This design was run with a modified .lib file in place of the original IHP SG13G2 PDK's. Gate delays, capacitances and power were changed (see the excerpt below), so these are not the results of the original IHP SG13G2. The PDK's .lef, .gds and wire RC files are unchanged.

File: config.mk
export PLATFORM = ihp-sg13g2
export DESIGN_NAME = flash_audio_player
export DESIGN_NICKNAME = d
export VERILOG_FILES = /design/src/rtl/flash_audio_player.sv
export SDC_FILE = /design/constraint.sdc
export NUM_CORES = 1
export LEC_CHECK = 0
export BUFFER_PORTS_ARGS = -buffer_cell sg13g2_buf_1
export CAP_MARGIN = 0
export CORE_MARGIN = 17
export CORE_UTILIZATION = 58
export CTS_CLUSTER_SIZE = 5
export DETAILED_ROUTE_END_ITERATION = 10
export HOLD_SLACK_MARGIN = 0.1
export LIB_FILES = /design/modified/sg13g2_stdcell_typ_1p20V_25C.lib
export PLACE_DENSITY = 0.82
export SETUP_SLACK_MARGIN = 0.4
export SLEW_MARGIN = 20
export SYNTH_ARGS = -nofsm -noshare
export SYNTH_HDL_FRONTEND = slang
export SYNTH_SLANG_ARGS = --single-unit
File: constraint.sdc
create_clock -name clk -period 1.4 [get_ports clk]
set_clock_uncertainty 0.2 [all_clocks]
set_input_delay 0.28 -clock clk [delete_from_list [all_inputs] [get_ports clk]]
set_output_delay 0.28 -clock clk [all_outputs]
set_load 0.01 [all_outputs]
File: src/rtl/flash_audio_player.sv
// flash_audio_player: fetches 32-bit words from the flash read block and plays them as paced 16-bit samples.
module flash_audio_player #(
  parameter logic [22:0] START_ADDR = 23'h000000,
  parameter logic [22:0] END_ADDR = 23'h07FFFF
) (
  input  logic        clk,
  input  logic        reset,
  input  logic        sample_tick,
  input  logic        play,
  input  logic        direction,
  input  logic        restart,
  output logic        start_read,
  output logic [22:0] request_addr,
  input  logic        done,
  input  logic [31:0] data_in,
  output logic [15:0] audio_out,
  output logic        sample_strobe,
  output logic        underrun
);
  typedef enum logic [2:0] {IDLE, REQUEST, WAIT_DONE, WAIT_RELEASE, PLAY_FIRST, PLAY_SECOND} state_t;
  state_t state, state_n;
  logic [22:0] addr, addr_n, step_addr, restart_addr, request_addr_n;
  logic [31:0] word, word_n;
  logic [15:0] audio_n;
  logic dir, dir_n, pend, pend_n, rpend, rpend_n, underrun_n;
  logic fetching, playing, consume, restart_now, release_restart, apply_restart, advance;
  assign fetching = state == REQUEST || state == WAIT_DONE || state == WAIT_RELEASE;
  assign playing = state == PLAY_FIRST || state == PLAY_SECOND;
  assign consume = playing && play && (sample_tick || pend) && !restart;
  assign restart_now = restart && !fetching;
  // a restart seen during a fetch is deferred until the flash block has released done
  assign release_restart = state == WAIT_RELEASE && !done && (rpend || restart);
  assign apply_restart = restart_now || release_restart;
  assign advance = consume && state == PLAY_SECOND;
  assign restart_addr = direction ? END_ADDR : START_ADDR;
  assign step_addr = direction ? (addr == START_ADDR ? END_ADDR : addr - 23'd1)
                               : (addr == END_ADDR ? START_ADDR : addr + 23'd1);
  always_ff @(posedge clk) begin
    if (reset) state <= IDLE;
    else state <= state_n;
  end
  always_comb begin
    state_n = state;
    case (state)
      IDLE:         state_n = play && !done ? REQUEST : IDLE;
      REQUEST:      state_n = WAIT_DONE;
      WAIT_DONE:    state_n = done ? WAIT_RELEASE : WAIT_DONE;
      WAIT_RELEASE: state_n = done ? WAIT_RELEASE : release_restart ? REQUEST : PLAY_FIRST;
      PLAY_FIRST:   state_n = consume ? PLAY_SECOND : PLAY_FIRST;
      PLAY_SECOND:  state_n = consume ? REQUEST : PLAY_SECOND;
      default:      state_n = IDLE;
    endcase
    if (restart_now) state_n = play && !done ? REQUEST : IDLE;
  end
  always_comb begin
    addr_n = apply_restart ? restart_addr : advance ? step_addr : addr;
    dir_n = apply_restart || advance ? direction : dir;
    pend_n = apply_restart ? 1'b0 : consume ? pend && sample_tick : fetching && sample_tick ? 1'b1 : pend;
    rpend_n = release_restart ? 1'b0 : fetching && restart ? 1'b1 : rpend;
    underrun_n = underrun || (fetching && sample_tick && pend);
    word_n = state == WAIT_DONE && done ? data_in : word;
    audio_n = !consume ? audio_out : (state == PLAY_FIRST) != dir ? word[15:0] : word[31:16];
    request_addr_n = state_n == REQUEST ? addr_n : request_addr;
  end
  always_ff @(posedge clk) begin
    if (reset) begin
      addr <= START_ADDR;
      word <= '0;
      dir <= 1'b0;
      pend <= 1'b0;
      rpend <= 1'b0;
      underrun <= 1'b0;
      audio_out <= '0;
      sample_strobe <= 1'b0;
      start_read <= 1'b0;
      request_addr <= START_ADDR;
    end else begin
      addr <= addr_n;
      word <= word_n;
      dir <= dir_n;
      pend <= pend_n;
      rpend <= rpend_n;
      underrun <= underrun_n;
      audio_out <= audio_n;
      sample_strobe <= consume;
      start_read <= state_n == REQUEST;
      request_addr <= request_addr_n;
    end
  end
endmodule

File: ihp-sg13g2_excerpts/config.mk
# From ihp-sg13g2/config.mk (excerpt)
# A value set with ?= is a default, which the design's own settings replace.
export DONT_USE_CELLS += \
sg13g2_lgcp_1 \
sg13g2_sighold \
sg13g2_slgcp_1 \
sg13g2_dfrbp_2
export IO_PLACER_V ?= Metal2
export IO_PLACER_H ?= Metal3
export CORE_MARGIN ?= 17.5
export PLACE_DENSITY ?= 0.65
export MIN_ROUTING_LAYER    ?= Metal2
export MAX_ROUTING_LAYER    ?= Metal5
File: ihp-sg13g2_excerpts/tech.lef
# From ihp-sg13g2/lef/sg13g2_tech.lef (excerpt)
LAYER Metal2
  TYPE ROUTING ;
  DIRECTION VERTICAL ;
  PITCH 0.48 ;
  WIDTH 0.20 ;
END Metal2
LAYER Metal3
  TYPE ROUTING ;
  DIRECTION HORIZONTAL ;
  PITCH 0.42 ;
  WIDTH 0.20 ;
END Metal3
LAYER Metal4
  TYPE ROUTING ;
  DIRECTION VERTICAL ;
  PITCH 0.48 ;
  WIDTH 0.20 ;
END Metal4
LAYER Metal5
  TYPE ROUTING ;
  DIRECTION HORIZONTAL ;
  PITCH 0.42 ;
  WIDTH 0.20 ;
END Metal5
# From ihp-sg13g2/lef/sg13g2_stdcell.lef (excerpt)
SITE CoreSite
  CLASS CORE ;
  SIZE 0.48 BY 3.78 ;
END CoreSite
File: ihp-sg13g2_excerpts/setRC.tcl
# From ihp-sg13g2/setRC.tcl (excerpt)
# kohm/um and pF/um, for estimates until the routed wires are extracted.
set_layer_rc -layer Metal2 -resistance 2.53519E-03 -capacitance 1.69121E-04
set_layer_rc -layer Metal3 -resistance 1.54329E-03 -capacitance 1.82832E-04
set_layer_rc -layer Metal4 -resistance 6.31424E-04 -capacitance 1.66454E-04
set_layer_rc -layer Metal5 -resistance 6.84051E-04 -capacitance 8.57431E-05
set_wire_rc -signal -resistance 2.07259E-03 -capacitance 1.73072E-04
set_wire_rc -clock -resistance 2.48603E-03 -capacitance 1.44812E-04
File: ihp-sg13g2_excerpts/modified/cells.lib
/* Modified .lib (not the original IHP SG13G2 values) */
/* An excerpt, not the whole library; the values are the modified ones that the flow read. Cells:
   for some kinds of gate, the type with the most instances after synthesis of the first run. It
   also covers part of the worst setup path after layout of the first run. Delay tables are given
   for some arcs of that path, cut to the rows and columns near its slews and loads. The other
   tables are samples, cut to their first index points. Everything else is left out. */
/* /design/modified/sg13g2_stdcell_typ_1p20V_25C.lib (modified) */
library (sg13g2_stdcell_typ_1p20V_25C) {
  delay_model : table_lookup;
  capacitive_load_unit (1,pf);
  leakage_power_unit : "1pW";
  time_unit : "1ns";
  voltage_unit : "1V";
  input_threshold_pct_fall : 50;
  input_threshold_pct_rise : 50;
  nom_voltage : 1.2;
  output_threshold_pct_fall : 50;
  output_threshold_pct_rise : 50;
  slew_lower_threshold_pct_fall : 20;
  slew_lower_threshold_pct_rise : 20;
  slew_upper_threshold_pct_fall : 80;
  slew_upper_threshold_pct_rise : 80;
  power_lut_template (POWER_7x7ds1) {
    variable_1 : input_transition_time;
    variable_2 : total_output_net_capacitance;
  }
  lu_table_template (TIMING_DELAY_7x7ds1) {
    variable_1 : input_net_transition;
    variable_2 : total_output_net_capacitance;
  }
  power_lut_template (passive_POWER_7x1ds1) {
    variable_1 : input_transition_time;
  }
  cell (sg13g2_a21oi_1) {
    area : 9.072;
    cell_leakage_power : 128.214;
    pin (Y) {
      direction : "output";
      function : "!((A1*A2)+B1)";
      timing () {
        related_pin : "A1";
        timing_sense : negative_unate;
        timing_type : combinational;
        cell_fall (TIMING_DELAY_7x7ds1) {
          index_1 ("0.0966, 0.174, 0.3294");
          index_2 ("0.001, 0.0234");
          values ( \
            "0.0370616, 0.095195", \
            "0.0469078, 0.115147", \
            "0.0605475, 0.146746" \
          );
        }
      }
      internal_power () {
        related_pin : "B1";
        rise_power (POWER_7x7ds1) {
          index_1 ("0.0186, 0.0966");
          index_2 ("0.001, 0.0234");
          values ( \
            "0.00200635, 0.00240666", \
            "0.00195317, 0.00218401" \
          );
        }
      }
    }
    pin (A1) {
      direction : "input";
      capacitance : 0.00334545;
    }
    pin (A2) {
      direction : "input";
      capacitance : 0.00338493;
    }
    pin (B1) {
      direction : "input";
      capacitance : 0.0031949;
    }
  }
  cell (sg13g2_and2_1) {
    area : 9.072;
    cell_leakage_power : 119.721;
    pin (X) {
      direction : "output";
      function : "(A*B)";
      timing () {
        related_pin : "A";
        timing_sense : positive_unate;
        timing_type : combinational;
        cell_rise (TIMING_DELAY_7x7ds1) {
          index_1 ("0.0186, 0.0966, 0.174");
          index_2 ("0.001, 0.0234");
          values ( \
            "0.0596677, 0.121574", \
            "0.0886385, 0.151421", \
            "0.10765, 0.171176" \
          );
        }
      }
    }
    pin (A) {
      direction : "input";
      capacitance : 0.00287309;
    }
    pin (B) {
      direction : "input";
      capacitance : 0.00286582;
    }
  }
  cell (sg13g2_buf_1) {
    area : 7.2576;
    cell_leakage_power : 184.229;
    pin (X) {
      direction : "output";
      function : "A";
    }
    pin (A) {
      direction : "input";
      capacitance : 0.00244446;
    }
  }
  cell (sg13g2_buf_2) {
    area : 9.072;
    pin (X) {
      direction : "output";
      function : "A";
      timing () {
        related_pin : "A";
        timing_sense : positive_unate;
        timing_type : combinational;
        cell_fall (TIMING_DELAY_7x7ds1) {
          index_1 ("0.0186, 0.0966");
          index_2 ("0.001, 0.0468, 0.078");
          values ( \
            "0.0402915, 0.0808949, 0.104086", \
            "0.0642369, 0.105698, 0.128946" \
          );
        }
      }
    }
    pin (A) {
      direction : "input";
      capacitance : 0.0028288;
    }
  }
  cell (sg13g2_dfrbpq_1) {
    area : 48.9888;
    cell_leakage_power : 530.937;
    pin (Q) {
      direction : "output";
      function : "IQ";
    }
    pin (CLK) {
      direction : "input";
      capacitance : 0.00213265;
      internal_power () {
        rise_power (passive_POWER_7x1ds1) {
          index_1 ("0.0186, 0.0966, 0.174");
          values ( \
            "0.0107154, 0.0103407, 0.0103663" \
          );
        }
      }
    }
    pin (D) {
      direction : "input";
      capacitance : 0.00109311;
    }
    pin (RESET_B) {
      direction : "input";
      capacitance : 0.00391673;
    }
    ff (IQ,IQN) {
      clear : "RESET_B'";
      clocked_on : "CLK";
      next_state : "D";
    }
  }
  cell (sg13g2_dfrbpq_2) {
    area : 50.8032;
    pin (Q) {
      direction : "output";
      function : "IQ";
      timing () {
        related_pin : "CLK";
        timing_sense : non_unate;
        timing_type : rising_edge;
        cell_fall (TIMING_DELAY_7x7ds1) {
          index_1 ("0.0186, 0.0966");
          index_2 ("0.001, 0.0468, 0.078");
          values ( \
            "0.111753, 0.153543, 0.177033", \
            "0.13693, 0.178672, 0.202187" \
          );
        }
      }
    }
    pin (CLK) {
      direction : "input";
      capacitance : 0.00213988;
    }
    pin (D) {
      direction : "input";
      capacitance : 0.00109593;
    }
    pin (RESET_B) {
      direction : "input";
      capacitance : 0.00395065;
    }
    ff (IQ,IQN) {
      clear : "RESET_B'";
      clocked_on : "CLK";
      next_state : "D";
    }
  }
  cell (sg13g2_inv_1) {
    area : 5.4432;
    cell_leakage_power : 95.1348;
    pin (Y) {
      direction : "output";
      function : "!(A)";
      timing () {
        related_pin : "A";
        timing_sense : negative_unate;
        timing_type : combinational;
        cell_rise (TIMING_DELAY_7x7ds1) {
          index_1 ("0.0186, 0.0966, 0.174");
          index_2 ("0.001, 0.0234, 0.039");
          values ( \
            "0.0117219, 0.0483912, 0.0730381", \
            "0.022705, 0.072606, 0.0982349", \
            "0.0281918, 0.0917871, 0.120405" \
          );
        }
      }
    }
    pin (A) {
      direction : "input";
      capacitance : 0.00229396;
    }
  }
  cell (sg13g2_mux2_1) {
    area : 18.144;
    cell_leakage_power : 440.947;
    pin (X) {
      direction : "output";
      function : "(!S*A0)+(S*A1)";
      timing () {
        related_pin : "A0";
        timing_sense : positive_unate;
        timing_type : combinational;
        cell_rise (TIMING_DELAY_7x7ds1) {
          index_1 ("0.0186, 0.0966");
          index_2 ("0.001, 0.0234");
          values ( \
            "0.0458799, 0.0868911", \
            "0.0665036, 0.107708" \
          );
        }
      }
    }
    pin (A0) {
      direction : "input";
      capacitance : 0.00225225;
    }
    pin (A1) {
      direction : "input";
      capacitance : 0.00233653;
    }
    pin (S) {
      direction : "input";
      capacitance : 0.00409075;
    }
  }
  cell (sg13g2_nand2_1) {
    area : 7.2576;
    cell_leakage_power : 127.556;
    pin (Y) {
      direction : "output";
      function : "!(A*B)";
      internal_power () {
        related_pin : "B";
        rise_power (POWER_7x7ds1) {
          index_1 ("0.0186, 0.0966");
          index_2 ("0.001, 0.0234, 0.039");
          values ( \
            "0.00187979, 0.00202197, 0.00199818", \
            "0.00173278, 0.00189078, 0.00189579" \
          );
        }
      }
    }
    pin (A) {
      direction : "input";
      capacitance : 0.00222217;
    }
    pin (B) {
      direction : "input";
      capacitance : 0.00229315;
    }
  }
  cell (sg13g2_nand2b_1) {
    area : 9.072;
    pin (Y) {
      direction : "output";
      function : "!(!A_N*B)";
      timing () {
        related_pin : "A_N";
        timing_sense : positive_unate;
        timing_type : combinational;
        cell_fall (TIMING_DELAY_7x7ds1) {
          index_1 ("0.0186, 0.0966");
          index_2 ("0.001, 0.0234");
          values ( \
            "0.0469877, 0.119014", \
            "0.0711436, 0.143615" \
          );
        }
      }
    }
    pin (A_N) {
      direction : "input";
      capacitance : 0.00172648;
    }
    pin (B) {
      direction : "input";
      capacitance : 0.00232953;
    }
  }
  cell (sg13g2_nor2_1) {
    area : 7.2576;
    cell_leakage_power : 138.482;
    pin (Y) {
      direction : "output";
      function : "!(A+B)";
    }
    pin (A) {
      direction : "input";
      capacitance : 0.00325353;
    }
    pin (B) {
      direction : "input";
      capacitance : 0.00312339;
    }
  }
  cell (sg13g2_nor4_2) {
    area : 21.7728;
    pin (Y) {
      direction : "output";
      function : "!(A+B+C+D)";
      timing () {
        related_pin : "C";
        timing_sense : negative_unate;
        timing_type : combinational;
        cell_rise (TIMING_DELAY_7x7ds1) {
          index_1 ("0.0186, 0.0966, 0.174");
          index_2 ("0.001, 0.0468");
          values ( \
            "0.0768513, 0.307865", \
            "0.0967386, 0.329808", \
            "0.110107, 0.35021" \
          );
        }
      }
    }
    pin (A) {
      direction : "input";
      capacitance : 0.006162;
    }
    pin (B) {
      direction : "input";
      capacitance : 0.00611736;
    }
    pin (C) {
      direction : "input";
      capacitance : 0.0060691;
    }
    pin (D) {
      direction : "input";
      capacitance : 0.00592135;
    }
  }
  cell (sg13g2_o21ai_1) {
    area : 9.072;
    cell_leakage_power : 162.099;
    pin (Y) {
      direction : "output";
      function : "!((A1+A2)*B1)";
      timing () {
        related_pin : "A1";
        timing_sense : negative_unate;
        timing_type : combinational;
        cell_fall (TIMING_DELAY_7x7ds1) {
          index_1 ("0.0966, 0.174, 0.3294");
          index_2 ("0.001, 0.0234");
          values ( \
            "0.0534449, 0.128885", \
            "0.0656168, 0.150598", \
            "0.0813731, 0.185821" \
          );
        }
      }
    }
    pin (A1) {
      direction : "input";
      capacitance : 0.00259609;
    }
    pin (A2) {
      direction : "input";
      capacitance : 0.00257226;
    }
    pin (B1) {
      direction : "input";
      capacitance : 0.00247142;
    }
  }
  cell (sg13g2_or3_1) {
    area : 12.7008;
    cell_leakage_power : 143.869;
    pin (X) {
      direction : "output";
      function : "(A+B+C)";
      timing () {
        related_pin : "A";
        timing_sense : positive_unate;
        timing_type : combinational;
        cell_rise (TIMING_DELAY_7x7ds1) {
          index_1 ("0.0186, 0.0966, 0.174");
          index_2 ("0.001, 0.0234, 0.039");
          values ( \
            "0.0438984, 0.089894, 0.119617", \
            "0.0717006, 0.117964, 0.14766", \
            "0.0906025, 0.137609, 0.167279" \
          );
        }
      }
    }
    pin (A) {
      direction : "input";
      capacitance : 0.00230886;
    }
    pin (B) {
      direction : "input";
      capacitance : 0.00224959;
    }
    pin (C) {
      direction : "input";
      capacitance : 0.00213874;
    }
  }
  cell (sg13g2_tiehi) {
    area : 7.2576;
    cell_leakage_power : 86.5185;
    pin (L_HI) {
      direction : "output";
      function : "1";
    }
  }
  cell (sg13g2_xnor2_1) {
    area : 14.5152;
    cell_leakage_power : 366.162;
    pin (Y) {
      direction : "output";
      function : "!(A^B)";
      timing () {
        related_pin : "A";
        timing_sense : non_unate;
        timing_type : combinational;
        cell_rise (TIMING_DELAY_7x7ds1) {
          index_1 ("0.0186, 0.0966, 0.174");
          index_2 ("0.001, 0.0234, 0.039");
          values ( \
            "0.0446048, 0.15286, 0.226605", \
            "0.067189, 0.179238, 0.253281", \
            "0.0812187, 0.202021, 0.276703" \
          );
        }
      }
    }
    pin (A) {
      direction : "input";
      capacitance : 0.00624019;
    }
    pin (B) {
      direction : "input";
      capacitance : 0.00564802;
    }
  }
}
(results with the modified .lib)
# Use of the excerpt's cells after synthesis of the first run
synth_cell_usage:
  columns: ["cell", "count", "area_um2"]
  rows:
  - ["nand2_1", 104, 754.8]
  - ["dfrbpq_1", 103, 5045.8]
  - ["nor2_1", 83, 602.4]
  - ["a21oi_1", 67, 607.8]
  - ["buf_1", 49, 355.6]
  - ["o21ai_1", 32, 290.3]
  - ["mux2_1", 25, 453.6]
  - ["and2_1", 18, 163.3]
  - ["inv_1", 14, 76.2]
  - ["buf_2", 11, 99.8]
  - ["or3_1", 9, 114.3]
  - ["nand2b_1", 8, 72.6]
  - ["xnor2_1", 6, 87.1]
  - ["nor4_2", 4, 87.1]
  - ["tiehi", 1, 7.3]
  - ["types not in the excerpt (18)", 141, 1545.7]
  - ["all cells", 675, 10363.7]

# Worst setup path after layout of the first run, arc by arc
# Extracted parasitics: loads include the wires, and delays are computed at the effective capacitance, not at the whole load.
layout_launch:
  kind: "reg2reg"
  launch_clk_at_ns: 0.2294
layout_arcs:
  columns: ["cell", "arc", "edges", "input_wire_delay_ns", "in_slew_ns", "fanout", "load_pF", "arc_delay_ns", "out_arrival_ns"]
  rows:
  - ["dfrbpq_2", "CLK -> Q", "rise -> fall", 0.0000, 0.0293, 3, 0.0280, 0.1396, 0.3690]
  - ["nor4_2", "C -> Y", "fall -> rise", 0.0005, 0.0372, 1, 0.0071, 0.1124, 0.4819]
  - ["buf_2", "A -> X", "rise -> rise", 0.0001, 0.1010, 2, 0.0151, 0.0770, 0.5589]
  - ["nand4_1", "D -> Y", "rise -> fall", 0.0002, 0.0288, 1, 0.0043, 0.0845, 0.6436]
  - ["buf_2", "A -> X", "fall -> fall", 0.0000, 0.0701, 2, 0.0282, 0.0800, 0.7236]
  - ["buf_8", "A -> X", "fall -> fall", 0.0011, 0.0370, 2, 0.0456, 0.0570, 0.7818]
  - ["buf_16", "A -> X", "fall -> fall", 0.0022, 0.0215, 2, 0.0213, 0.0449, 0.8288]
  - ["buf_1", "A -> X", "fall -> fall", 0.0006, 0.0132, 5, 0.0253, 0.0723, 0.9017]
  - ["nor2_1", "A -> Y", "fall -> rise", 0.0004, 0.0557, 2, 0.0157, 0.1188, 1.0208]
  - ["a21oi_1", "A1 -> Y", "rise -> fall", 0.0003, 0.1306, 1, 0.0080, 0.0609, 1.0820]
  - ["nand2b_1", "A_N -> Y", "fall -> fall", 0.0001, 0.0434, 1, 0.0083, 0.0781, 1.1603]
  - ["a221oi_1", "B1 -> Y", "fall -> rise", 0.0001, 0.0493, 2, 0.0122, 0.1118, 1.2722]
  - ["o21ai_1", "A1 -> Y", "rise -> fall", 0.0002, 0.1145, 1, 0.0096, 0.0862, 1.3585]
layout_path_end:
  arrival_time_ns: 1.3586
  t_required_ns: 1.3507
  setup_slack_ns: -0.0080

(results with the modified .lib)
==> run summary, run 1 <==
Die W: 168 um
Final hold vios: 0
Core area: 17100 um^2
Ys flop type: dfrbpq_1
# Taps: 0
Compound-cell area share of the yosys netlist: 0.112
ANT nets after route: 0
Area Growth Syn to Fin: 56.4%
Pwr Density: 427 nW/um^2
# port buffers: 80
Pins over their fanout limit: 1
DP HPWL: 16500 um
CTS root buf: buf_4
CP max stage delay: 0.14 ns
Synth top area cells: dfrbpq_1, nand2_1, a21oi_1
Leak: 372 nW
Sequential cell fraction of total power: 0.591
RSZ-0062 raised after global routing: yes
Syn Area/Cell: 15.4 um^2
CP max FO: 5
Clock share of power: 0.250
Setup crit end kind: flip-flop
Synth top cells by count: nand2_1, dfrbpq_1, nor2_1, a21oi_1, buf_1
Clock sink count: 103
Worst path slowest cell: dfrbpq_2
Drt pass-1 iters: 5
Post-synthesis xor/xnor area fraction: 0.0126
Most frequent cell after synthesis: nand2_1
CTS buffer count: 17
GRT Residual Overflow: 0
Fraction of layout cells with a size suffix above 1: 0.217
Fillers: 231
Fin crit share: 1.01
CTS tree: built
Die height: 168 um
Data arrival time of the critical path: 1.36 ns
Max-cap viol count: 0
Period minus WS final: 1.41 ns
FF+latch count, synth: 103
Total number of vias: 8576
Status: finished with violations
Failing checks: fanout limit, setup timing
Rel. slew slack: 0.899
Internal power: 5.35 mW
Worst slew pin tran: 0.254 ns
DIE AREA: 28100 um^2
Simple-Gate Fraction of Synth Area: 0.286
Syn Std Cell Area: 10400 um^2
Initial antenna violation count: 0
Combinational power share: 0.159
I/O pins: 81
Gate Count Post-Synth: 675
Initial core utilization: 0.606
Sequential area share after synthesis: 0.487
# setup viols final: 3
Non-Filler Instances: 1140
CP top delay family: simple AND/OR/NAND/NOR gates
RD Place Congestion: 0.547
DRT iter0 DRCs: 1159
GRT Metal2 Usage: 0.469
# placed instances: 888
Global-route wire length before repair: 55000 um
Post-synth top area share: 0.487
WL per Instance: 40.7 um
VDD IR-drop max: 6.49 mV
Distinct cells, synth: 33
Vias per cell: 7.52
Buf+Inv Stages, Crit Path: 5
N_diodes: 0
Remaining DRCs: 0
Grt Metal3 use: 0.215
Maximum clock path buffer count: 2
Tot GR Track Use: 0.174
Metal4 usage: 0.0520
Sw Pwr: 1.57 mW
Critical path type: reg -> reg
Hold crit path type: in -> reg
Synth warn: 1
Final nets: 1172
Post-synthesis mux area share: 0.0438
Max Slew Vio Count: 0
Grt peak-use layer: Metal2
Pre-CTS WS: 0.0423 ns
Row cnt: 34
Largest family of logic cells by synthesized area: simple AND/OR/NAND/NOR gates
Data required, critical path: 1.35 ns
Sw Ratio: 0.227
Hold Worst Slack: 0.114 ns
Largest net degree at the start of global routing: 17
CP Launch Type: flip-flop
Clk slew on worst S/H paths: 0.03 ns
Final Core Density: 0.949
Crit path cell chain: nor4_2, buf_2, nand4_1, buf_2, buf_8, buf_16, buf_1, nor2_1, a21oi_1, nand2b_1, a221oi_1, o21ai_1
Vias in the first global route: 7246
Total Wirelength: 46400 um
H-tree levels: 4
Clock Latency Late Sink: 0.23 ns
FMAX: 0.710 GHz
Setup ws final: -0.00796 ns
Most common cell on crit path: buf_2
Cell taking the most area after synthesis: dfrbpq_1
==> registers in the layout (all words and copies together) (netlist names) <==
register and cells:
addr 23, audio_out 16, dir 1, pend 1, request_addr 23, rpend 1
sample_strobe 1, start_read 1, state 3, underrun 1, word 32
==> placed cells by master (no fill, tap or decap), types with 21 or more instances in the layout <==
cell,Yosys,final
buf_2,11,56
buf_8,1,37
nor3_2,2,27
buf_1,49,195
o21ai_1,32,32
nor2_1,83,47
a21oi_1,67,51
dlygate4sd3_1,0,116
inv_1,14,22
nand2_1,104,84
mux2_1,25,23
nor2_2,0,36
tiehi,1,103
dfrbpq_1,103,88
nand2_2,1,21
==> metal layers <==
metal,vias to the layer above,routed length (um)
Metal5,-,873
Metal4,158,11400
Metal3,1332,16300
Metal2,3872,17800
Metal1,3214,-
==> cell type report <==
cell class | count | area (um^2) | area share
Inverter | 14 | 78.0 | 0.00481
Multi-Input combinational cell | 493 | 5340 | 0.329
Sequential cell | 103 | 5070 | 0.313
Timing Repair Buffer | 401 | 4530 | 0.280
Clock buffer | 17 | 392 | 0.0242
Tie cell | 103 | 748 | 0.0461
Clock inverter | 9 | 49.0 | 0.00302
==> power by group through the flow <==
stage	registers, mW	logic (mW)	clock network (mW)
floorplan	4.07	0.382	0
global placement	4.09	0.520	0
detailed placement	4.09	0.538	0
CTS	4.07	0.818	1.56
global route	4.09	1.14	1.80
finish	4.09	1.10	1.73
==> worst reg2reg max path, stage delays in order, from the launching register on <==
cell and delay, ns:
dfrbpq_2 0.14, nor4_2 0.11, buf_2 0.08, nand4_1 0.08, buf_2 0.08, buf_8 0.06, buf_16 0.05, buf_1 0.07
nor2_1 0.12, a21oi_1 0.06, nand2b_1 0.08, a221oi_1 0.11, o21ai_1 0.09
==> what timing repair did <==
| action | CTS | global route |
|---|---|---|
| pin swaps | 60 | 55 |
| endpoints found under the setup margin | 88 | 99 |
| hold endpoints to repair | 85 | 0 |
| setup buffers | 62 | 44 |
| hold buffers | 120 | 0 |
| resized for setup | 108 | 94 |
==> through the flow <==
stage / power, mW / cell area, um^2 / setup TNS, ns
2_1_floorplan: 4.45 / 11400 / 0
3_3_place_gp: 4.61 / 12000 / 0
3_5_place_dp: 4.63 / 12000 / 0
4_1_cts: 6.44 / 15400 / 0
5_1_grt: 7.03 / 16200 / -0.0835
6_report: 6.92 / 16200 / -0.0148
==> path summary, 6_finish.rpt <==
kind	start	end	slack, ns	depth (start not counted)
setup reg to reg	addr[3]$_SDFF_PP0_	request_addr[22]$_SDFFE_PP0P_	-0.008	12
hold / removal	reset	request_addr[12]$_SDFFE_PP0P_	0.11	4
hold reg to reg	addr[19]$_SDFF_PP0_	addr[19]$_SDFF_PP0_	0.13	3
setup / recovery	addr[3]$_SDFF_PP0_	request_addr[22]$_SDFFE_PP0P_	-0.008	12
==> cell families after synthesis <==
family,after synthesis
buf+inv,78
mux,25
flops,103
compound gates,119
other cells,1
simple gates,340
xor+xnor,9
Power figures use the tool's default switching activity.
==> inputs of run 2 (changes only) <==
==> constraint.sdc (replaced) <==
create_clock -name clk -period 1.4 [get_ports clk]
set_clock_uncertainty 0.2 [all_clocks]
set_input_delay 0.28 -clock clk [delete_from_list [all_inputs] [get_ports clk]]
set_output_delay 0.28 -clock clk [all_outputs]
set_load 0.05 [all_outputs]
(results with the modified .lib)
==> run 2 against run 1 <==
  * The run still ends with fanout limit, setup timing unresolved
  * Clock power shrank 2%
  * Die area is the same
  * Combinational power is essentially flat
  * Final cell count grew 0.26%
  * Worst hold slack lost 0.0036 ns
  * Non-clock buffer count grew 3
  * Critical path type unchanged
==> run summary, run 2 (synthesis gave the netlist of run 1 again) <==
Status: finished with violations (unchanged)
Failing checks: fanout limit, setup timing (unchanged)
Critical path type: reg -> reg (unchanged)
Clock sink count: 103 (unchanged)
Area Growth Syn to Fin: 58.1% (was 56.4%)
Largest net degree at the start of global routing: 17 (unchanged)
Setup crit end kind: flip-flop (unchanged)
Row cnt: 34 (unchanged)
Commonest non-fill, non-tap cells in the layout: buf_1, dlygate4sd3_1, tiehi, dfrbpq_1, buf_2 (was buf_1, dlygate4sd3_1, tiehi, dfrbpq_1, nand2_1)
Most flops, register: word (unchanged)
RD Place Congestion: 0.520 (was 0.547)
# placed instances: 885 (was 888)
Combinational power share: 0.162 (was 0.159)
Internal power: 5.33 mW (was 5.35 mW)
ANT nets after route: 0 (unchanged)
Max-cap viol count: 0 (unchanged)
Clock Latency Late Sink: 0.23 ns (about the same)
I/O pins: 81 (unchanged)
Vias per cell: 7.35 (was 7.52)
Pins over their fanout limit: 1 (unchanged)
Vias in the first global route: 6956 (was 7246)
Initial core utilization: 0.606 (unchanged)
Fin crit share: 1.07 (was 1.01)
DP HPWL: 16500 um (about the same)
# setup viols final: 13 (was 3)
CP max FO: 8 (was 5)
H-tree levels: 4 (unchanged)
Core area: 17100 um^2 (unchanged)
WL per Instance: 39.7 um (was 40.7 um)
Hold crit path type: reg -> reg (was in -> reg)
CTS buffer count: 17 (unchanged)
N_diodes: 0 (unchanged)
CTS root buf: buf_4 (unchanged)
Data required, critical path: 1.33 ns (was 1.35 ns)
Pwr Density: 421 nW/um^2 (was 427 nW/um^2)
Setup TNS: -0.482 ns (was -0.0148 ns)
Max reg flops: 32 (unchanged)
Max Slew Vio Count: 0 (unchanged)
Regs by FF count: word x32, addr x23, request_addr x23 (unchanged)
RSZ-0062 raised after global routing: yes (unchanged)
Remaining DRCs: 0 (unchanged)
Hold path depth: 3 (was 4)
Data arrival time of the critical path: 1.43 ns (was 1.36 ns)
Worst slew pin tran: 0.250 ns (was 0.254 ns)
DIE AREA: 28100 um^2 (unchanged)
Maximum clock path buffer count: 2 (unchanged)
Reg2Reg Depth: 10 (was 12)
CP Launch Type: flip-flop (unchanged)
Sw Pwr: 1.56 mW (was 1.57 mW)
Final nets: 1175 (was 1172)
Clk slew on worst S/H paths: 0.03 ns (about the same)
CTS tree: built (unchanged)
Commonest non-fill, non-tap cell in the layout: buf_1 (unchanged)
Die W: 168 um (unchanged)
Non-Filler Instances: 1143 (was 1140)
Sequential cell fraction of total power: 0.592 (was 0.591)
Final hold vios: 0 (unchanged)
FMAX: 0.669 GHz (was 0.710 GHz)
Setup ws final: -0.0958 ns (was -0.00796 ns)
DRT iter0 DRCs: 1228 (was 1159)
Period minus WS final: 1.50 ns (was 1.41 ns)
Sw Ratio: 0.227 (about the same)
Total Wirelength: 45400 um (was 46400 um)
# Taps: 0 (unchanged)
Initial antenna violation count: 0 (unchanged)
VDD IR-drop max: 30.9 mV (was 6.49 mV)
Total number of vias: 8405 (was 8576)
Fillers: 212 (was 231)
Tot GR Track Use: 0.162 (was 0.174)
GRT Residual Overflow: 0 (unchanged)
Global-route wire length before repair: 51500 um (was 55000 um)
# port buffers: 80 (unchanged)
Leak: 364 nW (was 372 nW)
Drt pass-1 iters: 6 (was 5)
Fraction of layout cells with a size suffix above 1: 0.256 (was 0.217)
Clock share of power: 0.245 (was 0.250)
Tot Pwr: 6.90 mW (was 6.92 mW)
Die height: 168 um (unchanged)
Rel. slew slack: 0.900 (was 0.899)
run 2: metrics by stage:
stage          hold WS (ns)  utilization  setup slack, ns  instance area [um^2]
6_report              0.110        0.959          -0.0958                 16400
5_1_grt               0.119        0.959           -0.162                 16400
4_1_cts              0.0960        0.888            0.182                 15200
3_5_place_dp        -0.0250        0.703           0.0221                 12000
3_3_place_gp        -0.0285        0.703           0.0519                 12000
2_1_floorplan       -0.0271            -            0.163                 11400
run 2: what timing repair did:
| item | 4_1_cts | 5_1_grt |
|---|---|---|
| gates resized for setup | 76 | 185 |
| setup endpoints to repair | 89 | 120 |
| pin swaps | 56 | 74 |
| setup buffers | 58 | 59 |
| endpoints found under the hold margin | 83 | 1 |
| hold buffers | 114 | 1 |
run 2: area by class of cell:
| class | count | area [um^2] | area share |
|---|---|---|---|
| Multi-Input combinational cell | 493 | 5460 | 0.333 |
| Clock buffer | 17 | 392 | 0.0239 |
| Timing Repair Buffer | 404 | 4600 | 0.280 |
| Clock inverter | 9 | 49.0 | 0.00299 |
| Inverter | 14 | 78.0 | 0.00476 |
| Sequential cell | 103 | 5070 | 0.309 |
| Tie cell | 103 | 748 | 0.0456 |
run 2: final timing paths:
path / slack, ns / startpoint / endpoint
setup / recovery: -0.1 / addr[1]$_SDFF_PP0_ / request_addr[22]$_SDFFE_PP0P_
hold / removal: 0.11 / word[21]$_SDFFE_PP0P_ / audio_out[5]$_SDFFE_PP0P_
setup reg to reg: -0.1 / addr[1]$_SDFF_PP0_ / request_addr[22]$_SDFFE_PP0P_
hold reg to reg: 0.11 / word[21]$_SDFFE_PP0P_ / audio_out[5]$_SDFFE_PP0P_
run 2: layer usage:
layer	global-route usage	wire [um]	vias up
Metal5	0	623	-
Metal4	0.0447	10100	90
Metal3	0.195	16500	1196
Metal2	0.445	18200	3901
Metal1	-	-	3218
run 2: worst max-delay path, stage by stage (launching register included):
cell and delay (ns):
dfrbpq_2 0.14, buf_4 0.08, nand4_1 0.17, buf_1 0.09, or4_1 0.18, nor4_2 0.16, buf_1 0.08, nand2_2 0.05
nor4_2 0.10, a221oi_1 0.05, o21ai_1 0.10
run 2: power groups by stage:
stage | clock network, mW | logic (mW) | registers (mW)
CTS | 1.58 | 0.828 | 4.06
detailed placement | 0 | 0.594 | 4.09
global placement | 0 | 0.576 | 4.09
floorplan | 0 | 0.380 | 4.13
global route | 1.76 | 1.16 | 4.09
finish | 1.69 | 1.12 | 4.09
==> inputs of run 3 (changes only) <==
--- a/config.mk
+++ b/config.mk
@@ -8,12 +8,12 @@
 export BUFFER_PORTS_ARGS = -buffer_cell sg13g2_buf_1
 export CAP_MARGIN = 0
 export CORE_MARGIN = 17
-export CORE_UTILIZATION = 58
+export CORE_UTILIZATION = 45
 export CTS_CLUSTER_SIZE = 5
 export DETAILED_ROUTE_END_ITERATION = 10
 export HOLD_SLACK_MARGIN = 0.1
 export LIB_FILES = /design/modified/sg13g2_stdcell_typ_1p20V_25C.lib
-export PLACE_DENSITY = 0.82
+export PLACE_DENSITY = 0.66
 export SETUP_SLACK_MARGIN = 0.4
 export SLEW_MARGIN = 20
 export SYNTH_ARGS = -nofsm -noshare
(results with the modified .lib)
==> run 3 against run 2 <==
  * The flow finishes with violations (fanout limit)
  * Total power grew 10%
  * Via count fell by 21%
  * Sequential power hardly changed
  * Global-route usage decreased by 6.1 points
  * Highest routed layer unchanged
==> run summary, run 3 (synthesis gave the netlist of run 1 again) <==
DIE AREA: 34500 um^2 (was 28100 um^2)
# port buffers: 80 (unchanged)
Total Wirelength: 27900 um (was 45400 um)
Metal4 routed WL: 2480 um (was 10100 um)
# Taps: 0 (unchanged)
Pwr Density: 455 nW/um^2 (was 421 nW/um^2)
Total number of vias: 6661 (was 8405)
N_diodes: 0 (unchanged)
Pins over their fanout limit: 1 (unchanged)
Rel. slew slack: 0.920 (was 0.900)
ANT nets after route: 0 (unchanged)
Final hold vios: 0 (unchanged)
Worst slew pin tran: 0.201 ns (was 0.250 ns)
DP HPWL: 17200 um (was 16500 um)
Setup crit end kind: flip-flop (unchanged)
Clock Latency Late Sink: 0.20 ns (was 0.23 ns)
Fraction of layout cells with a size suffix above 1: 0.190 (was 0.256)
Hold Worst Slack: 0.109 ns (was 0.110 ns)
Maximum clock path buffer count: 2 (unchanged)
RR Endpoint: request_addr[21]$_SDFFE_PP0P_ (was request_addr[22]$_SDFFE_PP0P_)
Setup TNS: 0 ns (was -0.482 ns)
Vias per cell: 5.72 (was 7.35)
Clk slew on worst S/H paths: 0.02 ns (was 0.03 ns)
Core area: 22300 um^2 (was 17100 um^2)
Tot GR Track Use: 0.102 (was 0.162)
Status: finished with violations (unchanged)
CP max FO: 8 (unchanged)
Critical path endpoint: request_addr[21]$_SDFFE_PP0P_ (was request_addr[22]$_SDFFE_PP0P_)
Setup ws final: 0.112 ns (was -0.0958 ns)
Die W: 186 um (was 168 um)
Global-route wire length before repair: 41100 um (was 51500 um)
Flop-to-flop setup slack: 0.11 ns (was -0.1 ns)
FMAX: 0.776 GHz (was 0.669 GHz)
I/O pins: 81 (unchanged)
Commonest non-fill, non-tap cells in the layout: buf_1, dlygate4sd3_1, tiehi, dfrbpq_1, nand2_1 (was buf_1, dlygate4sd3_1, tiehi, dfrbpq_1, buf_2)
Post-CTS Hold Fix Bufs: 116 (was 114)
RD Place Congestion: 0.523 (was 0.520)
CTS buffer count: 17 (unchanged)
CTS tree: built (unchanged)
Initial antenna violation count: 0 (unchanged)
RR Startpoint: addr[6]$_SDFF_PP0_ (was addr[1]$_SDFF_PP0_)
GRT Residual Overflow: 0 (unchanged)
CP startpoint: addr[6]$_SDFF_PP0_ (was addr[1]$_SDFF_PP0_)
Regs by FF count: word x32, addr x23, request_addr x23 (unchanged)
WL per Instance: 24.0 um (was 39.7 um)
Max Slew Vio Count: 0 (unchanged)
RSZ-0062 raised after global routing: yes (unchanged)
DRT iter0 DRCs: 558 (was 1228)
H-tree levels: 4 (unchanged)
Max reg flops: 32 (unchanged)
Reg2Reg Depth: 11 (was 10)
Data arrival time of the critical path: 1.20 ns (was 1.43 ns)
Critical path type: reg -> reg (unchanged)
Max-cap viol count: 0 (unchanged)
Hold crit path type: reg -> reg (unchanged)
Failing checks: fanout limit (was fanout limit, setup timing)
Data required, critical path: 1.31 ns (was 1.33 ns)
Final nets: 1197 (was 1175)
Drt pass-1 iters: 5 (was 6)
Die height: 186 um (was 168 um)
Leak: 733 nW (was 364 nW)
CTS root buf: buf_8 (was buf_4)
VDD IR-drop max: 17.9 mV (was 30.9 mV)
CP Launch Type: flip-flop (unchanged)
Tot Pwr: 7.62 mW (was 6.90 mW)
Pre-CTS WS: 0.00742 ns (was 0.0221 ns)
# setup viols final: 0 (was 13)
Metal2 wire length: 14800 um (was 18200 um)
Largest net degree at the start of global routing: 17 (unchanged)
Routed wl Metal3: 10500 um (was 16500 um)
Fin crit share: 0.920 (was 1.07)
Clock sink count: 103 (unchanged)
Commonest non-fill, non-tap cell in the layout: buf_1 (unchanged)
Fillers: 927 (was 212)
Most flops, register: word (unchanged)
Area Growth Syn to Fin: 61.5% (was 58.1%)
Remaining DRCs: 0 (unchanged)
Period minus WS final: 1.29 ns (was 1.50 ns)
Row cnt: 39 (was 34)
Vias in the first global route: 6522 (was 6956)
Initial core utilization: 0.465 (was 0.606)
[run 3: report_power, final]
| part | internal (mW) | switching [mW] | total [mW] |
|---|---|---|---|
| combinational | 0.479 | 0.526 | 1.01 |
| clock | 1.69 | 0.846 | 2.54 |
| sequential | 4.02 | 0.0569 | 4.07 |
[run 3: routing by layer]
layer,GRT usage,share of wire
Metal2,0.267,0.53
Metal3,0.146,0.38
Metal4,0.00777,0.089
Metal5,0,0.0033
[run 3: area by class of cell]
type	instances	area, um^2	area share
Multi-Input combinational cell	493	5230	0.313
Sequential cell	103	5060	0.302
Timing Repair Buffer	426	4820	0.288
Clock buffer	17	749	0.0448
Tie cell	103	748	0.0447
Inverter	14	76.2	0.00455
Clock inverter	9	49.0	0.00293
[run 3: worst max-delay path, cell delays in order, from the launching register on]
cell and delay [ns]:
dfrbpq_1 0.17, nor4_2 0.16, nand4_1 0.13, buf_2 0.09, buf_8 0.05, buf_1 0.04, buf_1 0.04, nor3_1 0.09
o21ai_1 0.06, a22oi_1 0.06, a21oi_2 0.05, mux2_1 0.06
[run 3: stage by stage]
step / cells / instance area [um^2] / utilization
after floorplan: 777 / 11400 / -
after global placement: 892 / 12000 / 0.540
after detailed placement: 892 / 12000 / 0.540
after CTS: 1126 / 16100 / 0.723
after global routing: 1165 / 16700 / 0.751
final: 1165 / 16700 / 0.751
[run 3: worst min path at each step]
stage                               from                            end  depth (start not counted)
finish               addr[21]$_SDFF_PP0_            addr[21]$_SDFF_PP0_                          3
global route                        play            state[0]$_SDFF_PP0_                          5
CTS                                reset  request_addr[14]$_SDFFE_PP0P_                          3
detailed placement   underrun$_SDFF_PP0_            underrun$_SDFF_PP0_                          2
global placement     underrun$_SDFF_PP0_            underrun$_SDFF_PP0_                          2
floorplan           word[0]$_SDFFE_PP0P_           word[0]$_SDFFE_PP0P_                          2
[run 3: repair_timing]
action | in CTS | in global routing
resized for setup | 135 | 58
endpoints found under the setup margin | 79 | 104
hold endpoints to repair | 79 | 1
setup buffers | 92 | 39
pin swaps | 65 | 44
